[config.mk]
export PLATFORM = asap7
export DESIGN_NAME = arb2_sel
export DESIGN_NICKNAME = d
export VERILOG_FILES = /design/src/rtl/arb2_pkg.sv /design/src/rtl/mux2.sv /design/src/rtl/arb2_sel.sv
export SDC_FILE = /design/constraint.sdc
export NUM_CORES = 1
export LEC_CHECK = 0
export BUFFER_PORTS_ARGS = -buffer_cell BUFx4_ASAP7_75t_R
export CAP_MARGIN = 20
export CORE_AREA = 0.5 0.5 4.6 4.8
export CORNER = TC
export DETAILED_ROUTE_END_ITERATION = 7
export DIE_AREA = 0 0 5.1 5.3
export GPL_TIMING_DRIVEN = 0
export MAX_ROUTING_LAYER = M5
export PLACE_DENSITY = 0.64
export SLEW_MARGIN = 30
export SYNTH_ARGS = -nofsm -noshare
export SYNTH_HDL_FRONTEND = slang
export SYNTH_SLANG_ARGS = --single-unit
[constraint.sdc]
# times in ps, capacitances in fF
create_clock -name clk -period 190 [get_ports clk]
set_input_delay 0 -clock clk [delete_from_list [all_inputs] [get_ports clk]]
set_output_delay 0 -clock clk [all_outputs]
set_load 1 [all_outputs]
[src/rtl/arb2_pkg.sv]
// -----------------------------------------------------------------------------
// arb2_pkg -- shared definitions for the two-channel arbiter (arb2_sel).
//
// Contents:
//   WIDTH_DEF : default data width of each channel and of the output word
//   state_t   : output-register occupancy (EMPTY / FULL)
//   ch_t      : channel index; the encoding matches the mux2 select
//               (CH_A1 = 0 selects input a, CH_A2 = 1 selects input b)
// -----------------------------------------------------------------------------
package arb2_pkg;

    localparam int WIDTH_DEF = 4;

    typedef enum logic {
        EMPTY = 1'b0,
        FULL  = 1'b1
    } state_t;

    typedef enum logic {
        CH_A1 = 1'b0,
        CH_A2 = 1'b1
    } ch_t;

endpackage : arb2_pkg

[src/rtl/mux2.sv]
// -----------------------------------------------------------------------------
// mux2 -- purely combinational two-input word multiplexer.
//
// Parameters:
//   WIDTH : data width
// Ports:
//   a  in  [WIDTH-1:0]  word selected when s = 0
//   b  in  [WIDTH-1:0]  word selected when s = 1
//   s  in  1            select
//   y  out [WIDTH-1:0]  selected word
// -----------------------------------------------------------------------------
module mux2 #(
    parameter int WIDTH = 4
) (
    input  logic [WIDTH-1:0] a,
    input  logic [WIDTH-1:0] b,
    input  logic             s,
    output logic [WIDTH-1:0] y
);

    assign y = s ? b : a;

endmodule : mux2

[src/rtl/arb2_sel.sv]
// -----------------------------------------------------------------------------
// arb2_sel -- two-channel arbiter feeding a one-entry output register.
//
// The winning channel's word is steered through mux2 and captured in y on the
// accepting clock edge; s records which channel that word came from. The
// register drains and reloads on the same edge, so one word per cycle is
// sustained while downstream keeps y_ready high.
//
// Configuration:
//   ARB2_RR_EN defined   : simultaneous requests resolved round-robin (the
//                          channel not granted last wins; a1 first after reset)
//   ARB2_RR_EN undefined : a1 always wins simultaneous requests; no pointer
//                          register exists
//
// Parameters:
//   WIDTH : data width of each channel and of y
// Ports:
//   clk       in   1        rising-edge clock
//   reset     in   1        asynchronous, active-high reset
//   a1        in   [WIDTH]  channel-1 data
//   a1_valid  in   1        channel-1 request
//   a1_ready  out  1        channel-1 grant/accept (combinational)
//   a2        in   [WIDTH]  channel-2 data
//   a2_valid  in   1        channel-2 request
//   a2_ready  out  1        channel-2 grant/accept (combinational)
//   s         out  1        source of the word in y (0 = a1, 1 = a2)
//   y         out  [WIDTH]  held word
//   y_valid   out  1        y holds data
//   y_ready   in   1        downstream accept
// -----------------------------------------------------------------------------
module arb2_sel
    import arb2_pkg::*;
#(
    parameter int WIDTH = WIDTH_DEF
) (
    input  logic             clk,
    input  logic             reset,
    input  logic [WIDTH-1:0] a1,
    input  logic             a1_valid,
    output logic             a1_ready,
    input  logic [WIDTH-1:0] a2,
    input  logic             a2_valid,
    output logic             a2_ready,
    output logic             s,
    output logic [WIDTH-1:0] y,
    output logic             y_valid,
    input  logic             y_ready
);

    state_t           state;
    state_t           state_next;
    ch_t              grant;
    ch_t              prio;
    ch_t              sel_q;
    logic [WIDTH-1:0] mux_y;
    logic [WIDTH-1:0] y_q;
    logic             load_ok;
    logic             take;

    // -------------------------------------------------------------------------
    // Priority source for simultaneous requests
    // -------------------------------------------------------------------------
`ifdef ARB2_RR_EN
    ch_t ptr;

    // The pointer names the channel that wins the next tie. It only moves on a
    // completed transfer, and always to the channel that was not just served.
    // NOTE: sequential state uses non-blocking (<=) so every register samples
    // the pre-edge values of its neighbours, independent of block ordering.
    always_ff @(posedge clk or posedge reset) begin
        if (reset) begin
            ptr <= CH_A1;
        end else if (take) begin
            if (grant == CH_A1) begin
                ptr <= CH_A2;
            end else begin
                ptr <= CH_A1;
            end
        end
    end

    assign prio = ptr;
`else
    assign prio = CH_A1;
`endif

    // -------------------------------------------------------------------------
    // Grant selection and steering
    // -------------------------------------------------------------------------
    // NOTE: every signal written in an always_comb gets a default first, so no
    // path leaves it unassigned and no latch is inferred.
    always_comb begin
        grant = CH_A1;
        if (a1_valid && a2_valid) begin
            grant = prio;
        end else if (a2_valid) begin
            grant = CH_A2;
        end
    end

    mux2 #(
        .WIDTH(WIDTH)
    ) u_mux2 (
        .a(a1),
        .b(a2),
        .s(grant == CH_A2),
        .y(mux_y)
    );

    // The register can take a word when empty, or when full and draining on
    // this edge. Reset is folded in so both readies stay low while it is held.
    assign load_ok  = (state == EMPTY) || y_ready;
    assign take     = !reset && load_ok && (a1_valid || a2_valid);
    assign a1_ready = take && (grant == CH_A1);
    assign a2_ready = take && (grant == CH_A2);

    // -------------------------------------------------------------------------
    // Occupancy FSM
    // -------------------------------------------------------------------------
    always_ff @(posedge clk or posedge reset) begin
        if (reset) begin
            state <= EMPTY;
        end else begin
            state <= state_next;
        end
    end

    always_comb begin
        state_next = state;
        case (state)
            EMPTY: begin
                if (take) begin
                    state_next = FULL;
                end
            end
            FULL: begin
                // Drain with a simultaneous reload keeps the register full.
                if (y_ready) begin
                    state_next = take ? FULL : EMPTY;
                end
            end
            default: state_next = EMPTY;
        endcase
    end

    // -------------------------------------------------------------------------
    // Output register: y and s change only on an accepted transfer, so a drain
    // without reload leaves the last word visible.
    // -------------------------------------------------------------------------
    always_ff @(posedge clk or posedge reset) begin
        if (reset) begin
            y_q   <= '0;
            sel_q <= CH_A1;
        end else if (take) begin
            y_q   <= mux_y;
            sel_q <= grant;
        end
    end

    assign y       = y_q;
    assign s       = (sel_q == CH_A2);
    assign y_valid = (state == FULL);

endmodule : arb2_sel

**After elaboration in Yosys (flattened, before gate mapping)**

Index checks and enable logic that the tools add are counted.

- Reduce and logical (&&, ||, !) cells: 8
- Bitwise gates (word level): 2
- Mux-type cells: 6

Operator list:

| cell | count |
|---|---|
| $logic_and A1 B1 Y1 | 5 |
| $mux W1 | 4 |
| $mux W4 | 1 |
| $logic_or A1 B1 Y1 | 2 |
| $not A1 Y1 | 2 |
| $pmux W1 S2 | 1 |
| $logic_not A1 Y1 | 1 |

- Output and inout port bits: 8
- Bits in registers: 6
- Input port bits: 13
- Logic and storage cells: 19

**Longest topological paths before layout**

- Word-level depth: 7
- Mapped depth: 4
- Gate-level depth less buffers: 3

**By module**

From an unflattened synthesis, not the netlist that was laid out.

- Cells, all modules: 42
- Area total of the unflattened synthesis: 5.570 µm²

By module, submodules not included:

| module | sequential area each (µm²) | area each (µm²) | cells an instance | times used |
|---|---|---|---|---|
| arb2_sel | 2.274 | 4.768 | 33 | 1 |
| mux2 | 0.000 | 0.802 | 9 | 1 |

**Worst setup path after synthesis**

Ideal clock, no wire load.

- Kind: reg-to-reg
- From: reg state (netlist: y_valid)
- To: reg sel_q (netlist: s)
- Required time: 171.2 ps
- Path slack: 15.1 ps
- Buffers on the path: 1
- Setup time: 18.8 ps
- Arrival time: 156.2 ps
- Cell stages (with the launch flop): 5
- Clock period less this slack: 174.9 ps
- Path through: DFFASRHQNx1 -> OR2x2 -> BUFx6f -> AND4x2 -> AO21x2

- Cells in the longest elaborated chain, start to end: 4

RTL lines:

| element | RTL line | RTL |
|---|---|---|
| from (decl) | arb2_sel.sv:50 | `state_t state;` |
| from (signal assigned) | arb2_sel.sv:124 | `state <= state_next;` |
| $not A1 Y1 | -- |  |
| $logic_or A1 B1 Y1 | arb2_sel.sv:112 | `assign load_ok = (state == EMPTY) \|\| y_ready;` |
| $logic_and A1 B1 Y1 (2 in series) | arb2_sel.sv:113 | `assign take = !reset && load_ok && (a1_valid \|\| a2_valid);` |
| to (signal assigned) | arb2_sel.sv:156 | `sel_q <= grant;` |
| to (decl) | arb2_sel.sv:54 | `ch_t sel_q;` |

Every way passes these cells.
A chain may end at the register's enable or synchronous reset.

**Final worst setup path**

- From: reg state (netlist: y_valid)
- To: reg y_q[0] (netlist: y[0])

- Cells in the longest elaborated chain, start to end: 4

RTL lines:

| element | RTL line | RTL |
|---|---|---|
| $not A1 Y1 | -- |  |
| $logic_or A1 B1 Y1 | arb2_sel.sv:112 |  |
| $logic_and A1 B1 Y1 (2 in series) | arb2_sel.sv:113 |  |
| to (signal assigned) | arb2_sel.sv:155 | `y_q <= mux_y;` |
| to (decl) | arb2_sel.sv:56 | `logic [WIDTH-1:0] y_q;` |

Every way passes these cells.

==> metrics.txt <==
total congestion overflow=0; crit end category=flop; Synth Cell Area=about 6.4 um^2; area leader, netlist=DFFASRHQNx1; total number of vias=roughly 490; CP startpoint kind=flop; Final Critical Period=185.6 ps; H-tree depth=1; Final setup viols=0; Power per Cell Area=~12,000 nW/um^2; internal power=around 0.089 mW; vias in the first global route=between 500 and 600; IO buf count=20; final instance area=about 10 um^2; final wirelength=about 110 um; Final Max Tran Viols=0; Worst EP arrival=203 ps; final layout net count=89; DRC Markers=0; core area=16.40 um^2; area delta synth->final=56.53%; critical path's slowest cell=DFFASRHQNx1; total CTS buffers=3; Pleak=approximately 7.0 nW; Synth Instances=42; CP Cell Sequence=BUFx3 > INVx2 > AO221x2 > OA31x2; Die Span Y=roughly 5.3 um; Die Width=5.100 um; Critical Path Fanout Max=5; post-synth cell types=15; Initial DRT Pass Iterations=2; Antenna Nets Post-Route=0; TritonCTS clock tree=done; Bufs on Longest Clock Path=2; share of post-route cells with drive strength above 1=0.6622; Sink Count=6; CTS Root Cell=BUFx2; ranking of synthesized cells by area=DFFASRHQNx1 (36%), AO31x2 (15%), OA31x2 (14%); clock-pin transition on the worst setup and hold timing paths=13 ps; share of the synthesized area in the top cell type=0.3570; I/O pins=21; area of the die=27.03 um^2; Clk pwr share=0.234; Worst Path Class, Setup=reg -> reg; Sw Share=0.2799; Gate power share=0.428; Hold WC Path Type=in -> reg; Max Freq=5389 MHz; Seq pwr share=0.338; initial core utilization=0.3884; setup ws final=4.423 ps; CP top delay family=compound AO/OA/AOI/OAI gates; DR iter-0 viols=3; syn_area_per_cell=around 0.15 um^2; status=finished clean; max-cap check violation count=0; Fin Setup TNS=0 ps; worst path buffer plus inverter count=2; Cell Area, Placed=roughly 9.5 um^2; DR WL/cell=a little over 1 um; RSZ-0062 raised after global routing=no; Max stage delay on crit path=roughly 60 ps; routed vias/inst=between 4 and 5; Clock Latency Late Sink=approximately 35 ps; first-pass GRT wire length=190 um; num rows=15; slew at the pin closest to its max-slew limit=56.60 ps; gr usage total=0.07883; RePlAce Congestion=around 0.49; Fin. Hold Viols=0; total power draw=0.1229 mW; Final Cycle Share=0.9767; Placement Setup Slack=approximately 13 ps; FF+latch count, synth=6; register area share after synthesis=0.3570; largest net degree at the start of global routing=14; peak supply drop=0.003146 V; n_diodes=0; Critical Path RT=roughly 210 ps; dpl hpwl=~90 um; Syn. warnings=1; NetSw=~0.034 mW; Final Skew=between 1.5 and 2 ps; slew margin rel.=0.8231
-- flip-flops by register name (all words and copies together) (netlist names) --
register and cells:
s 1, y 4, y_valid 1
-- per-stage QoR --
stage | hold WS, ps | instances | utilization
finish | 10.97 | 104 | 0.6080
global route | 9.548 | 104 | 0.6080
CTS | 10.68 | 104 | 0.6080
detailed placement | 20.88 | 97 | 0.5796
global placement | 20.69 | 97 | 0.5796
floorplan | -7.895 | 47 | -
-- power by group through the flow --
stage	clock, mW	combinational (mW)	sequential, mW
detailed placement	0	0.0514	0.0424
global placement	0	0.0514	0.0423
global route	0.0311	0.0551	0.0418
floorplan	0	0.0304	0.0421
CTS	0.0289	0.0531	0.0417
finish	0.0288	0.0526	0.0415
-- layer usage --
| layer | wire length [um] | GRT usage |
|---|---|---|
| M4 | 7 | 0.02301 |
| M2 | 42 | 0.1339 |
| M6 | 0 | - |
| M5 | 9 | 0.04825 |
| M3 | 47 | 0.09914 |
| M7 | 0 | - |
-- synthesized netlist by cell type, drive strengths merged --
| library cell | instances |
|---|---|
| BUF | 2 |
| AO221 | 1 |
| OR2 | 2 |
| INV | 10 |
| OA31 | 4 |
| AO31 | 4 |
| AND4 | 1 |
| AO22 | 1 |
| OA21 | 4 |
| AO21 | 1 |
| AND3 | 5 |
| DFFASRHQN | 6 |
| TIEHI | 1 |
-- layout make-up --
type,instances,area [um^2]
Clock buffer,3,0.2187
Tie cell,6,0.2624
Tap cell,30,0.8748
Timing Repair Buffer,25,2.435
Multi-Input combinational cell,23,3.339
Sequential cell,6,2.274
Inverter,10,0.4811
Fill cell,104,6.430
Buffer,1,0.08748
-- cell usage in the layout, fill, tap and decap left out --
cell / synthesis / layout
BUFx4: 0 / 20
INVx1: 7 / 7
BUFx2: 0 / 6
DFFASRHQNx1: 6 / 6
TIEHIx1: 1 / 6
AND3x1: 5 / 5
OA21x2: 4 / 4
AO31x2: 4 / 4
OA31x2: 4 / 4
INVx2: 3 / 3
BUFx3: 1 / 3
OR2x2: 2 / 2
AO221x2: 1 / 1
AND4x2: 1 / 1
AO21x2: 1 / 1
AO22x1: 1 / 1
-- final timing paths --
| path | start | to | slack, ps | cells past startpoint |
|---|---|---|---|---|
| setup / recovery | y_valid | y[0] | 4 | 4 |
| hold / removal | a2[0] | y[0] | 11 | 3 |
| setup reg to reg | y_valid | y[0] | 4 | 4 |
| hold reg to reg | s | s | 73 | 2 |
| max in group asynchronous | reset | y[1] | 155 | 4 |
| min in group asynchronous | reset | s | 17 | 4 |
-- worst min-delay path, cell delays in order --
cell	delay [ps]
BUFx4	22
AND3x1	15
OA31x2	22
-- cells by family (layout without fill, tap and decap cells) --
kind of cell / count (synthesis) / after routing / synth area share
compound gates: 15 / 15 / 0.4096
buf+inv: 12 / 39 / 0.1121
simple gates: 8 / 8 / 0.1144
flops: 6 / 6 / 0.3570
other cells: 1 / 6 / 0.006865
-- what timing repair did --
item	in CTS	in global routing
setup buffers	2	0
hold buffers	3	0
pin swaps	1	3
gates resized for setup	0	0
endpoints found under the setup margin	2	3
hold endpoints to repair	7	0
No activity file was read; power rests on OpenSTA's default activity.
